--- config.mk ---
export PLATFORM = ihp-sg13g2
export DESIGN_NAME = uart_rx_fifo
export DESIGN_NICKNAME = d
export VERILOG_FILES = /design/src/rtl/uart_pkg.sv /design/src/rtl/uart_fifo_mem.sv /design/src/rtl/uart_rx_fifo.sv
export SDC_FILE = /design/constraint.sdc
export NUM_CORES = 1
export LEC_CHECK = 0
export ABC_AREA = 1
export BUFFER_PORTS_ARGS = -buffer_cell sg13g2_buf_2
export CAP_MARGIN = 20
export CORE_ASPECT_RATIO = 0.8
export CORE_MARGIN = 22
export CORE_UTILIZATION = 45
export DETAILED_ROUTE_END_ITERATION = 10
export PLACE_DENSITY = 0.66
export SYNTH_ARGS = -nofsm -noshare
export SYNTH_HDL_FRONTEND = slang
export SYNTH_HIERARCHICAL = 1
export SYNTH_SLANG_ARGS = --single-unit
--- constraint.sdc ---
create_clock -name clk -period 1.2 [get_ports clk]
set_input_delay 0 -clock clk [delete_from_list [all_inputs] [get_ports clk]]
set_output_delay 0 -clock clk [all_outputs]
set_load 0.01 [all_outputs]
--- src/rtl/uart_pkg.sv ---
// Shared UART RX constants and capture FSM state type.
// Imported by the FIFO storage and the uart_rx_fifo top.
package uart_pkg;

  localparam int UART_DATA_W = 8;

  typedef enum logic {
    CAP_IDLE = 1'b0,
    CAP_ACK  = 1'b1
  } cap_state_e;

endpackage

--- src/rtl/uart_fifo_mem.sv ---
// FIFO storage: DEPTH x 8, synchronous write, asynchronous read.
// Contents are not reset.
module uart_fifo_mem
  import uart_pkg::*;
#(
  parameter int DEPTH = 16,
  parameter int AW    = $clog2(DEPTH)
) (
  input  logic                   clk,
  input  logic                   we,
  input  logic [AW-1:0]          waddr,
  input  logic [UART_DATA_W-1:0] wdata,
  input  logic [AW-1:0]          raddr,
  output logic [UART_DATA_W-1:0] rdata
);

  logic [UART_DATA_W-1:0] mem [DEPTH];

  always_ff @(posedge clk) begin
    if (we) begin
      mem[waddr] <= wdata;
    end
  end

  assign rdata = mem[raddr];

endmodule

--- src/rtl/uart_rx_fifo.sv ---
// UART receive FIFO: capture handshake, FWFT queue, overrun flag.
// Define UART_RX_FIFO_IRQ_EN to enable the fill-level/overrun irq.
module uart_rx_fifo
  import uart_pkg::*;
#(
  parameter int DEPTH     = 16,
  parameter int IRQ_LEVEL = 8
) (
  input  logic                     clk,
  input  logic                     resetq,
  input  logic                     uart_valid,
  input  logic [UART_DATA_W-1:0]   uart_data,
  output logic                     uart_rd,
  input  logic                     rd,
  output logic [UART_DATA_W-1:0]   rd_data,
  output logic                     empty,
  output logic                     full,
  output logic [$clog2(DEPTH):0]   count,
  output logic                     overrun,
  input  logic                     clr_overrun,
  output logic                     irq
);

  localparam int AW = $clog2(DEPTH);
  localparam int CW = AW + 1;

  cap_state_e    state_q;
  cap_state_e    state_d;
  logic          cap;
  logic          pop;
  logic          wr;
  logic          drop;
  logic [AW-1:0] rd_ptr_q;
  logic [AW-1:0] wr_ptr_q;
  logic [CW-1:0] count_q;
  logic [CW-1:0] count_d;
  logic          ovr_q;
  logic          ovr_d;

  always_comb begin
    state_d = state_q;
    cap     = 1'b0;
    unique case (state_q)
      CAP_IDLE: begin
        if (uart_valid) begin
          cap     = 1'b1;
          state_d = CAP_ACK;
        end
      end
      CAP_ACK: begin
        state_d = CAP_IDLE;
      end
      default: begin
        state_d = CAP_IDLE;
      end
    endcase
  end

  always_ff @(posedge clk or negedge resetq) begin
    if (!resetq) begin
      state_q <= CAP_IDLE;
    end else begin
      state_q <= state_d;
    end
  end

  // Acknowledge comes straight from the state register.
  assign uart_rd = (state_q == CAP_ACK);

  assign empty = (count_q == '0);
  assign full  = (count_q == CW'(DEPTH));
  assign count = count_q;
  assign overrun = ovr_q;

  assign pop  = rd & ~empty;
  assign wr   = cap & (~full | pop);
  assign drop = cap & full & ~pop;

  always_comb begin
    count_d = count_q;
    unique case ({wr, pop})
      2'b10:   count_d = count_q + CW'(1);
      2'b01:   count_d = count_q - CW'(1);
      default: count_d = count_q;
    endcase
  end

  // A drop in the same cycle as a clear leaves the flag set.
  always_comb begin
    ovr_d = ovr_q;
    if (drop) begin
      ovr_d = 1'b1;
    end else if (clr_overrun) begin
      ovr_d = 1'b0;
    end
  end

  always_ff @(posedge clk or negedge resetq) begin
    if (!resetq) begin
      rd_ptr_q <= '0;
      wr_ptr_q <= '0;
      count_q  <= '0;
      ovr_q    <= 1'b0;
    end else begin
      if (wr) begin
        wr_ptr_q <= wr_ptr_q + AW'(1);
      end
      if (pop) begin
        rd_ptr_q <= rd_ptr_q + AW'(1);
      end
      count_q <= count_d;
      ovr_q   <= ovr_d;
    end
  end

`ifdef UART_RX_FIFO_IRQ_EN
  logic irq_q;

  always_ff @(posedge clk or negedge resetq) begin
    if (!resetq) begin
      irq_q <= 1'b0;
    end else begin
      irq_q <= (count_d >= CW'(IRQ_LEVEL)) | ovr_d;
    end
  end

  assign irq = irq_q;
`else
  assign irq = 1'b0;
`endif

  uart_fifo_mem #(
    .DEPTH (DEPTH),
    .AW    (AW)
  ) u_mem (
    .clk   (clk),
    .we    (wr),
    .waddr (wr_ptr_q),
    .wdata (uart_data),
    .raddr (rd_ptr_q),
    .rdata (rd_data)
  );

endmodule
==> metrics.md, run 1 <==
| Metric | Value |
|---|---|
| Status | `complete, but fails checks` |
| Failing checks | `max-fanout violations, negative setup slack` |
| Final net count | `1177` |
| Pre-CTS setup slack | `-88.6 ps` |
| Worst setup margin | `-128 ps` |
| Core area | `28800 µm²` |
| Worst Path Required | `1200 ps` |
| H-Tree Level Count | `5` |
| Hold Slack | `169 ps` |
| Clock root buffer | `buf_8` |
| Synth Register Bits | `143` |
| Clk slew on worst S/H paths | `20 ps` |
| Worst-Margin Slew | `249 ps` |
| PwrDens | `1320 nW/µm²` |
| First-pass GRT wire length | `39700 µm` |
| Wirelength per Cell | `22.0 µm` |
| Yosys top cell by area | `dfrbpq_1` |
| CTS max path bufs | `3` |
| Global Route Usage Sum | `7.40%` |
| Number of synthesis warnings | `4` |
| Drt first-iter violations | `270` |
| Leakage | `820 nW` |
| Reg2reg end | `u_mem/mem[7][3]$_DFFE_PP_` |
| Maximum VDD drop | `0.0166 V` |
| Seq/Total Area, Yosys | `53.3%` |
| Mapped Avg Cell Area | `15.2 µm²` |
| # Taps | `0` |
| Crit path DAT | `1330 ps` |
| Die ar. | `46300 µm²` |
| Clock skew | `14.2 ps` |
| Final core occ | `61.1%` |
| Number of diodes | `0` |
| Total gr overflow | `0` |
| Via count | `6187` |
| Max-fanout violation count | `1` |
| Finish-stage setup viols | `10` |
| Area share of the largest cell type after synthesis | `53.3%` |
| Reg2Reg Depth | `11` |
| CP Capture Type | `primary output` |
| CTS tree | `done` |
| Drt drc | `0` |
| Maximum net fanout on the critical path | `8` |
| Rows | `40` |
| Via/cell ratio | `5.26` |
| Pin count of the biggest net entering global routing | `17` |
| I/O Pins | `31` |
| Fin. Hold Viols | `0` |
| Clock buffer count from CTS | `49` |
| Max cap viols | `0` |
| Final WL | `25900 µm` |
| Area grow syn2layout | `33.8%` |
| Placed instance area | `14900 µm²` |
| Crit start category | `flip-flop` |
| Drt pass-1 iters | `4` |
| Hpwl dp | `18700 µm` |
| Crit path launch | `rd_ptr_q[2]$_DFFE_PN0P_` |
| Worst hold start | `uart_valid` |
| Yosys cell types | `28` |
| Highest Clock Rate | `753 MHz` |
| Die Y | `197 µm` |
| Routed Antenna Nets | `0` |
| Number of global-route vias before repair | `6289` |
| Gpl congestion | `0.468` |
| Initial Utilization | `45.6%` |
| Relative slew slack | `90.1%` |
| Clock Sinks | `143` |
| Initial antenna violation count | `0` |
| Die X | `235 µm` |
| Cell count after synthesis | `863` |
| Max Slew Vio Count | `0` |
| Register-to-register setup slack | `-20 ps` |
| Synth Flop Type | `dfrbpq_1` |
| Crit Reg-Reg Startpoint | `count[1]$_DFFE_PN0P_` |
| Filler cell count | `1560` |
| Port Buf Inserts | `29` |
| Crit path to | `rd_data[4]` |
| Crit path time final | `1330 ps` |
| Clock insertion delay at the later pin of the skew report | `380 ps` |
| Worst hold path type | `input port to flip-flop` |
| Post-synthesis instance area | `13100 µm²` |
| Final instance area | `17600 µm²` |
| Layout cell share with drive strength beyond 1 | `20.8%` |
| WS Path Type | `flip-flop to primary output` |
| Final worst path period share | `111%` |
| Synth area leaders | `dfrbpq_1 53%, nand2_1 12%, o21ai_1 8.7%` |
| Unrepaired setup endpoints after global routing | `true` |
-- kinds of logic (layout without fill, tap and decap cells) --
logic type,Yosys count,in the layout,share of synthesized area [%]
AO/OA/AOI/OAI,153,153,10.7
buffers and inverters,131,318,8.13
XOR/XNOR,12,12,1.33
flip-flops,143,143,53.3
AND/OR/NAND/NOR,422,422,26.5
other,2,129,0.110
-- worst max-delay path, cell delays in order, from the launching register on --
cell,delay [ps]
dfrbpq_2,210
buf_8,100
buf_16,80
buf_16,70
o21ai_1,110
nand2_1,80
nand3_1,70
nand3_1,80
nand2_1,60
buf_2,90
-- state kept, by name, summed over array words and instances (netlist names) --
signal / count
wr_ptr_q: 4
count: 5
overrun: 1
u_mem/mem: 128
rd_ptr_q: 4
uart_rd: 1
-- how the worst min path moves through the flow --
| stage | to | slack [ps] | cells past startpoint |
|---|---|---|---|
| 4_1_cts | uart_rd$_DFF_PN0_ | 150 | 4 |
| 2_1_floorplan | u_mem/mem[5][5]$_DFFE_PP_ | 90 | 2 |
| 3_5_place_dp | uart_rd$_DFF_PN0_ | 170 | 3 |
| 6_report | uart_rd$_DFF_PN0_ | 170 | 4 |
| 5_1_grt | u_mem/mem[5][6]$_DFFE_PP_ | 130 | 4 |
| 3_3_place_gp | u_mem/mem[5][2]$_DFFE_PP_ | 170 | 3 |
-- layout by cell type, fill, tap and decap left out, types with 50 or more instances in the layout --
cell type,netlist,routed
buf_1,14,50
dfrbpq_1,143,138
inv_1,74,86
nand3_1,87,87
tiehi,1,128
nand2b_1,53,52
o21ai_1,126,126
buf_2,16,54
buf_8,5,76
nand2_1,214,188
-- synth_stat cells, types with 3 or more instances --
library cell    n
nor2_2         14
nand2_2        16
o21ai_1       126
buf_4          17
xnor2_1        10
nand3_1        87
buf_2          16
a21oi_2         3
inv_1          74
buf_1          14
nor3_2          3
dfrbpq_1      143
a21oi_1        24
buf_8           5
nand2b_1       53
nand2_1       214
nor2_1         28
-- cell type report --
cell class                 count  area, µm²  area share [%]
tie                          129        936            5.32
inverter                      79        481            2.73
clock inverter                15       81.6           0.464
clock buffer                  49       1500            8.55
timing repair buffer         175       2390            13.6
multi-input combinational    587       5190            29.5
sequential                   143       7010            39.9
-- metrics by stage --
stage	setup TNS [ps]	cells	power, W
CTS	-1040	1156	0.0229
detailed placement	-1430	1074	0.0166
floorplan	0	990	0.0144
global route	-5020	1177	0.0244
global placement	-538	1074	0.0164
finish	-861	1177	0.0232
-- power by group --
part,internal (W),total [W],switching (W)
sequential,0.00960,0.0104,0.000840
combinational,0.00339,0.00707,0.00368
clock,0.00399,0.00570,0.00172
total,0.0170,0.0232,0.00624
-- per-layer routing --
layer | up-vias | wire length (µm) | GRT usage, %
Metal1 | 3361 | - | -
Metal2 | 2738 | 13400 | 17.0
Metal3 | 86 | 11800 | 12.8
Metal4 | 2 | 683 | 0.256
Metal5 | - | 19 | 0
-- what timing repair did --
item                                   in CTS  in global routing
resized for setup                          59                 66
setup buffers                               5                 22
pin swaps                                  17                 15
endpoints found under the hold margin      57                  0
hold buffers                               13                  0
setup endpoints to repair                  75                105
Note: power is estimated with default switching activity, not from simulation.
==> run 2: changes to the inputs <==
Settings changed: ABC_AREA 1 to unset, CTS_CLUSTER_SIZE set to 8.
==> run 2 against run 1 <==
Power shrank 5.2%; first-iteration DRC count is 42% lower; cell area is 8.9% lower; critical endpoint is now rd_data[6]; hold slack worse by 6.4 ps; largest cell class unchanged; the flow still finishes with violations (max-fanout violations, negative setup slack); count of clock-buffer cells in the layout stayed put.
==> metrics.md, run 2 <==
| Metric | Value |
|---|---|
| Metal3 wire length | `9420 µm (was 11800 µm)` |
| Max-fanout violation count | `1 (unchanged)` |
| Highest Clock Rate | `770 MHz (was 753 MHz)` |
| Reg2Reg Depth | `8 (was 11)` |
| Finish-stage setup viols | `8 (was 10)` |
| Mux cell area share after synthesis | `28.9% (was 0%)` |
| Worst hold path type | `input port to flip-flop (unchanged)` |
| Synth area leaders | `dfrbpq_1 57%, mux2_1 18%, mux4_1 9.9% (was dfrbpq_1 53%, nand2_1 12%, o21ai_1 8.7%)` |
| Clock Sinks | `143 (unchanged)` |
| Crit start category | `flip-flop (unchanged)` |
| Final net count | `729 (was 1177)` |
| Worst-Margin Slew | `254 ps (was 249 ps)` |
| Pin count of the biggest net entering global routing | `17 (unchanged)` |
| Seq/Total Area, Yosys | `57.0% (was 53.3%)` |
| Die ar. | `43900 µm² (was 46300 µm²)` |
| Final worst path period share | `108% (was 111%)` |
| Status | `complete, but fails checks (unchanged)` |
| Area share of the largest cell type after synthesis | `57.0% (was 53.3%)` |
| PwrDens | `1370 nW/µm² (was 1320 nW/µm²)` |
| Most frequent cells in the layout | `139 x dfrbpq_1, 128 x tiehi, 120 x mux2_1 (was 188 x nand2_1, 138 x dfrbpq_1, 128 x tiehi)` |
| WL Metal2 | `11200 µm (was 13400 µm)` |
| Worst path cell trace | `buf_16 -> buf_16 -> mux4_1 -> a22oi_1 -> nand2_1 -> buf_2 (was buf_8 -> buf_16 -> buf_16 -> o21ai_1 -> nand2_1 -> nand3_1 -> nand3_1 -> nand2_1 -> buf_2)` |
| Clock buffer count from CTS | `49 (unchanged)` |
| Compound-Gate Fraction of Synth Area | `2.33% (was 10.7%)` |
| Clock root buffer | `buf_8 (unchanged)` |
| Critical path's slowest cell | `mux4_1 (was dfrbpq_2)` |
| Worst Path Required | `1200 ps (about the same)` |
| Top reg by flops | `u_mem/mem (unchanged)` |
| Worst Hold Depth | `3 (was 4)` |
| Area grow syn2layout | `30.4% (was 33.8%)` |
| Max FFs per register | `128 (unchanged)` |
| Drt drc | `0 (unchanged)` |
| Hold Slack | `162 ps (was 169 ps)` |
| Cell family with most CP delay | `buffers and inverters (unchanged)` |
| Post-synthesis instance area | `12300 µm² (was 13100 µm²)` |
| H-Tree Level Count | `5 (unchanged)` |
| Max cap viols | `0 (unchanged)` |
| Rows | `38 (was 40)` |
| Wirelength per Cell | `28.9 µm (was 22.0 µm)` |
| I/O Pins | `31 (unchanged)` |
| Number of synthesis warnings | `4 (unchanged)` |
| Gpl congestion | `0.488 (was 0.468)` |
| First-pass GRT wire length | `32500 µm (was 39700 µm)` |
| Final core occ | `60.5% (was 61.1%)` |
| Unrepaired setup endpoints after global routing | `true (unchanged)` |
| Crit Reg-Reg Startpoint | `uart_rd$_DFF_PN0_ (was count[1]$_DFFE_PN0P_)` |
| Initial antenna violation count | `0 (unchanged)` |
| Post-synthesis xor/xnor area fraction | `1.06% (was 1.33%)` |
| WHS Endpoint | `overrun$_DFFE_PN0P_ (was uart_rd$_DFF_PN0_)` |
| Die X | `229 µm (was 235 µm)` |
| Dominant cell type by count on the critical path | `buf_16` |
| Die Y | `192 µm (was 197 µm)` |
| WP depth | `6 (was 9)` |
| Yosys top cell by area | `dfrbpq_1 (unchanged)` |
| Leakage | `798 nW (was 820 nW)` |
| Crit path time final | `1300 ps (was 1330 ps)` |
| Synth Register Bits | `143 (unchanged)` |
| Fin. Hold Viols | `0 (unchanged)` |
| Synth Flop Type | `dfrbpq_1 (unchanged)` |
| Core area | `26500 µm² (was 28800 µm²)` |
| Number of diodes | `0 (unchanged)` |
| CTS tree | `done (unchanged)` |
| Total gr overflow | `0 (unchanged)` |
| Clk slew on worst S/H paths | `20 ps (about the same)` |
| Simple-gate share of the synthesized area | `5.30% (was 26.5%)` |
| Routed Antenna Nets | `0 (unchanged)` |
| Initial Utilization | `46.4% (was 45.6%)` |
| Port Buf Inserts | `29 (unchanged)` |
| Largest family of logic cells by synthesized area | `multiplexers (was simple AND/OR/NAND/NOR gates)` |
| Drt first-iter violations | `156 (was 270)` |
| Relative slew slack | `89.9% (was 90.1%)` |
| Reg2reg end | `u_mem/mem[3][4]$_DFFE_PP_ (was u_mem/mem[7][3]$_DFFE_PP_)` |
| Crit path DAT | `1300 ps (was 1330 ps)` |
| Worst setup margin | `-99.4 ps (was -128 ps)` |
| Layout cell share with drive strength beyond 1 | `21.0% (was 20.8%)` |
| Global Route Usage Sum | `6.54% (was 7.40%)` |
| Clock skew | `8.08 ps (was 14.2 ps)` |
| CP Capture Type | `primary output (unchanged)` |
| Cell count after synthesis | `462 (was 863)` |
| Buffers and inverters on the worst path | `3 (was 4)` |
| Final WL | `21000 µm (was 25900 µm)` |
| Register-to-register setup slack | `20 ps (was -20 ps)` |
| Yosys cell types | `34 (was 28)` |
| Max Slew Vio Count | `0 (unchanged)` |
| CP max stage delay | `230 ps (was 210 ps)` |
| Via count | `4222 (was 6187)` |
| Hpwl dp | `14800 µm (was 18700 µm)` |
| Commonest cells in the netlist | `143 x dfrbpq_1, 120 x mux2_1, 32 x mux4_1 (was 214 x nand2_1, 143 x dfrbpq_1, 126 x o21ai_1)` |
| WS Path Type | `flip-flop to primary output (unchanged)` |
| Metal4 wire len | `431 µm (was 683 µm)` |
| Mapped Avg Cell Area | `26.6 µm² (was 15.2 µm²)` |
| CTS max path bufs | `3 (unchanged)` |
| Worst hold start | `clr_overrun (was uart_valid)` |
| Clock insertion delay at the later pin of the skew report | `370 ps (was 380 ps)` |
| Maximum net fanout on the critical path | `8 (unchanged)` |
| Maximum VDD drop | `0.0232 V (was 0.0166 V)` |
| Most common cell after layout, fill and taps aside | `dfrbpq_1 (was nand2_1)` |
| Via/cell ratio | `5.79 (was 5.26)` |
| Drt pass-1 iters | `4 (unchanged)` |
| Number of global-route vias before repair | `4634 (was 6289)` |
| Failing checks | `max-fanout violations, negative setup slack (unchanged)` |
| # Taps | `0 (unchanged)` |
| Count leader, synth | `dfrbpq_1 (was nand2_1)` |
run 2: worst max-delay path by stage:
| stage | startpoint | endpoint | slack, ps |
|---|---|---|---|
| floorplan | count[2]$_DFFE_PN0P_ | u_mem/mem[10][0]$_DFFE_PP_ | -0.4 |
| global placement | uart_rd$_DFF_PN0_ | u_mem/mem[12][3]$_DFFE_PP_ | 50 |
| detailed placement | uart_rd$_DFF_PN0_ | u_mem/mem[12][3]$_DFFE_PP_ | 20 |
| CTS | rd_ptr_q[2]$_DFFE_PN0P_ | rd_data[7] | -150 |
| global route | rd_ptr_q[2]$_DFFE_PN0P_ | rd_data[6] | -200 |
| finish | rd_ptr_q[0]$_DFFE_PN0P_ | rd_data[6] | -100 |
run 2: timing repair:
item	4_1_cts	5_1_grt
endpoints found under the setup margin	9	81
pin swaps	2	10
gates resized for setup	32	21
setup buffers	4	8
hold endpoints to repair	65	0
hold buffers	12	0
run 2: logic make-up (layout without fill, tap and decap cells):
family	after synthesis	in the layout
DFF	143	143
AOI/OAI and AO/OA	27	27
other	2	129
buffers and inverters	52	192
muxes	160	160
and+or+nand+nor	69	69
xor gates and xnor gates	9	9
run 2: routing by layer:
layer	track usage [%]	part of all wire (%)	vias up
Metal2	16.0	53	1920
Metal3	10.7	45	72
Metal4	0	2.0	0
Metal1	-	-	2230
Metal5	0	0	-
run 2: where the power goes:
| group | internal (W) | total, W | switching, W |
|---|---|---|---|
| combinational | 0.00377 | 0.00587 | 0.00209 |
| sequential | 0.00954 | 0.0104 | 0.000878 |
| clock | 0.00398 | 0.00571 | 0.00173 |
run 2: layout make-up:
| type | count | area, µm² |
|---|---|---|
| fill | 1233 | 10500 |
| sequential | 143 | 7010 |
| multi-input combinational | 265 | 4690 |
| timing repair buffer | 124 | 1770 |
| clock buffer | 49 | 1500 |
| tie | 129 | 936 |
| clock inverter | 15 | 81.6 |
| inverter | 4 | 25.4 |
run 2: worst register-to-register path, stage delays in order, from the launching register on:
cell and delay [ps]:
dfrbpq_1 170, nand2b_2 110, a21oi_2 100, buf_2 100, nand3_1 70, buf_4 110
nor3_2 110, buf_8 130, mux2_1 160
run 2: stage by stage:
stage	instance area, µm²	setup TNS [ps]	std cells	setup WS, ps	power (W)
after floorplan	13200	-3.53	589	-0.441	0.0141
after CTS	15900	-1140	722	-154	0.0220
after detailed placement	13700	0	642	24.7	0.0156
after global placement	13700	0	642	47.8	0.0154
after global routing	16000	-1870	729	-204	0.0229
final	16000	-649	729	-99.4	0.0220
==> run 3: changes to the inputs <==
Settings changed: CORE_ASPECT_RATIO 0.8 to unset, MAX_ROUTING_LAYER set to Metal4.
==> run 3 against run 2 <==
The run still ends with max-fanout violations, negative setup slack unresolved; sequential cell count unchanged; critical endpoint unchanged; hold slack got worse by 110 ps; non-clock buffer count up 2; largest power group unchanged; critical path type unchanged; routed wire length increased by 3.3%.
==> metrics.md, run 3 (synthesis gave the netlist of run 2 again) <==
| Metric | Value |
|---|---|
| Status | `complete, but fails checks (unchanged)` |
| Failing checks | `max-fanout violations, negative setup slack (unchanged)` |
| Drt first-iter violations | `159 (was 156)` |
| WS Path Type | `flip-flop to primary output (unchanged)` |
| Final instance area | `15900 µm² (was 16000 µm²)` |
| First-pass GRT wire length | `33300 µm (was 32500 µm)` |
| Port Buf Inserts | `29 (unchanged)` |
| Layout cell share with drive strength beyond 1 | `21.2% (was 21.0%)` |
| WL Metal2 | `11600 µm (was 11200 µm)` |
| Drt drc | `0 (unchanged)` |
| Core area | `26800 µm² (was 26500 µm²)` |
| # Taps | `0 (unchanged)` |
| Fin. Hold Viols | `0 (unchanged)` |
| Final WL | `21700 µm (was 21000 µm)` |
| Number of global-route vias before repair | `4692 (was 4634)` |
| Crit path time final | `1320 ps (was 1300 ps)` |
| Routed Antenna Nets | `0 (unchanged)` |
| Hpwl dp | `15400 µm (was 14800 µm)` |
| Drt pass-1 iters | `4 (unchanged)` |
| Clock Sinks | `143 (unchanged)` |
| Maximum VDD drop | `0.0201 V (was 0.0232 V)` |
| Clock insertion delay at the later pin of the skew report | `370 ps (about the same)` |
| Worst path cell trace | `buf_8 -> buf_16 -> buf_16 -> mux4_1 -> a22oi_1 -> nand2_1 -> buf_2 (was buf_16 -> buf_16 -> mux4_1 -> a22oi_1 -> nand2_1 -> buf_2)` |
| Setup_tns | `-839 ps (was -649 ps)` |
| Number of diodes | `0 (unchanged)` |
| Max-fanout violation count | `1 (unchanged)` |
| Hold Slack | `55.3 ps (was 162 ps)` |
| Worst hold path type | `input port to flip-flop (unchanged)` |
| Wirelength per Cell | `29.7 µm (was 28.9 µm)` |
| Total gr overflow | `0 (unchanged)` |
| Grt Metal4 use | `0.101% (was 0%)` |
| Clock skew | `4.20 ps (was 8.08 ps)` |
| Reg2Reg Depth | `8 (unchanged)` |
| Buffers and inverters on the worst path | `4 (was 3)` |
| Worst Path Required | `1200 ps (about the same)` |
| Metal3 wire length | `9750 µm (was 9420 µm)` |
| Die ar. | `43800 µm² (was 43900 µm²)` |
| CP max stage delay | `220 ps (was 230 ps)` |
| Crit start category | `flip-flop (unchanged)` |
| Max FFs per register | `128 (unchanged)` |
| Most used routing layer | `Metal2 (unchanged)` |
| Worst setup margin | `-125 ps (was -99.4 ps)` |
| CP Capture Type | `primary output (unchanged)` |
| Crit path DAT | `1320 ps (was 1300 ps)` |
| Clock buffer count from CTS | `49 (unchanged)` |
| Filler cell count | `1275 (was 1233)` |
| PwrDens | `1370 nW/µm² (about the same)` |
| Pre-CTS setup slack | `-15.3 ps (was 24.7 ps)` |
| Dominant cell type by count on the critical path | `buf_16 (unchanged)` |
| Unrepaired setup endpoints after global routing | `true (unchanged)` |
| H-Tree Level Count | `5 (unchanged)` |
| Worst Hold Depth | `3 (unchanged)` |
| Die Y | `209 µm (was 192 µm)` |
| Relative slew slack | `91.1% (was 89.9%)` |
| Initial Utilization | `45.8% (was 46.4%)` |
| Worst-Margin Slew | `224 ps (was 254 ps)` |
| Final net count | `731 (was 729)` |
| Maximum net fanout on the critical path | `8 (unchanged)` |
| Metal2 usage | `16.0% (about the same)` |
| Top reg by flops | `u_mem/mem (unchanged)` |
| Pin count of the biggest net entering global routing | `17 (unchanged)` |
| Initial antenna violation count | `0 (unchanged)` |
| Rows | `43 (was 38)` |
| Die X | `209 µm (was 229 µm)` |
| Clock root buffer | `buf_8 (unchanged)` |
| Gpl congestion | `0.624 (was 0.488)` |
| CTS tree | `done (unchanged)` |
| Clk slew on worst S/H paths | `20 ps (about the same)` |
| Finish-stage setup viols | `11 (was 8)` |
| WP depth | `7 (was 6)` |
| Placed instance area | `13700 µm² (about the same)` |
| Leakage | `824 nW (was 798 nW)` |
| Area grow syn2layout | `29.0% (was 30.4%)` |
| Max Slew Vio Count | `0 (unchanged)` |
| I/O Pins | `31 (unchanged)` |
| CTS max path bufs | `3 (unchanged)` |
| Most frequent cells in the layout | `140 x dfrbpq_1, 128 x tiehi, 120 x mux2_1 (was 139 x dfrbpq_1, 128 x tiehi, 120 x mux2_1)` |
| Critical path's slowest cell | `mux4_1 (unchanged)` |
| Max cap viols | `0 (unchanged)` |
| GR Util Metal3 | `11.1% (was 10.7%)` |
| Metal4 wire len | `351 µm (was 431 µm)` |
| Final worst path period share | `110% (was 108%)` |
| Highest Clock Rate | `755 MHz (was 770 MHz)` |
| Global Route Usage Sum | `9.25% (was 6.54%)` |
| Cell family with most CP delay | `buffers and inverters (unchanged)` |
| Via/cell ratio | `5.80 (was 5.79)` |
| Via count | `4237 (was 4222)` |
| Most common cell after layout, fill and taps aside | `dfrbpq_1 (unchanged)` |
-- run 3: changes by cell type in the layout (fill, tap and decap cells not counted), moves of 2 or more --
cell	before	now
nand2_2	4	2
buf_4	5	3
nand2_1	10	12
buf_16	24	19
buf_2	35	44
-- run 3: final timing paths --
| kind | end | slack (ps) | from |
|---|---|---|---|
| min in group asynchronous | overrun$_DFFE_PN0P_ | 250 | resetq |
| worst max register to register | u_mem/mem[3][7]$_DFFE_PP_ | -10 | uart_rd$_DFF_PN0_ |
| worst min register to register | overrun$_DFFE_PN0P_ | 290 | overrun$_DFFE_PN0P_ |
| worst max-delay path | rd_data[6] | -120 | rd_ptr_q[2]$_DFFE_PN0P_ |
| worst min-delay path | u_mem/mem[5][0]$_DFFE_PP_ | 60 | uart_data[0] |
| max in group asynchronous | rd_ptr_q[3]$_DFFE_PN0P_ | 660 | resetq |
-- run 3: metal layers --
metal / part of all wire [%] / up-vias
Metal2: 54 / 1939
Metal3: 45 / 59
Metal1: - / 2239
Metal5: 0 / -
Metal4: 1.6 / 0
-- run 3: cell type report --
type,count,area [µm²],area share [%]
repair buffers,126,1610,10.1
inverters,4,25.4,0.160
tie cells,129,936,5.91
clock buffers,49,1500,9.49
clock inverters,15,81.6,0.515
multi-input cells,265,4690,29.6
flip-flops and latches,143,7010,44.2
-- run 3: tightest hold or removal path, cell delays in order --
cell    delay, ps
buf_2          90
buf_1         150
mux2_1        140
-- run 3: stage by stage --
stage               std cells  power [W]  util [%]
floorplan                 589     0.0141         -
global placement          646     0.0155      51.1
detailed placement        646     0.0157      51.1
CTS                       724     0.0216      58.3
global route              731     0.0225      59.1
finish                    731     0.0217      59.1
-- run 3: where the power goes --
part	switching, W	internal [W]	total [W]
Combinational	0.00210	0.00348	0.00558
Clock	0.00169	0.00398	0.00567
Sequential	0.000871	0.00954	0.0104
Total	0.00466	0.0170	0.0217
-- run 3: timing repair --
item | 4_1_cts | 5_1_grt
endpoints found under the hold margin | 57 | 0
cloned | 0 | 0
hold buffers | 12 | 0
pin swaps | 4 | 17
gates resized for setup | 18 | 26
setup buffers | 2 | 9
setup endpoints to repair | 22 | 98
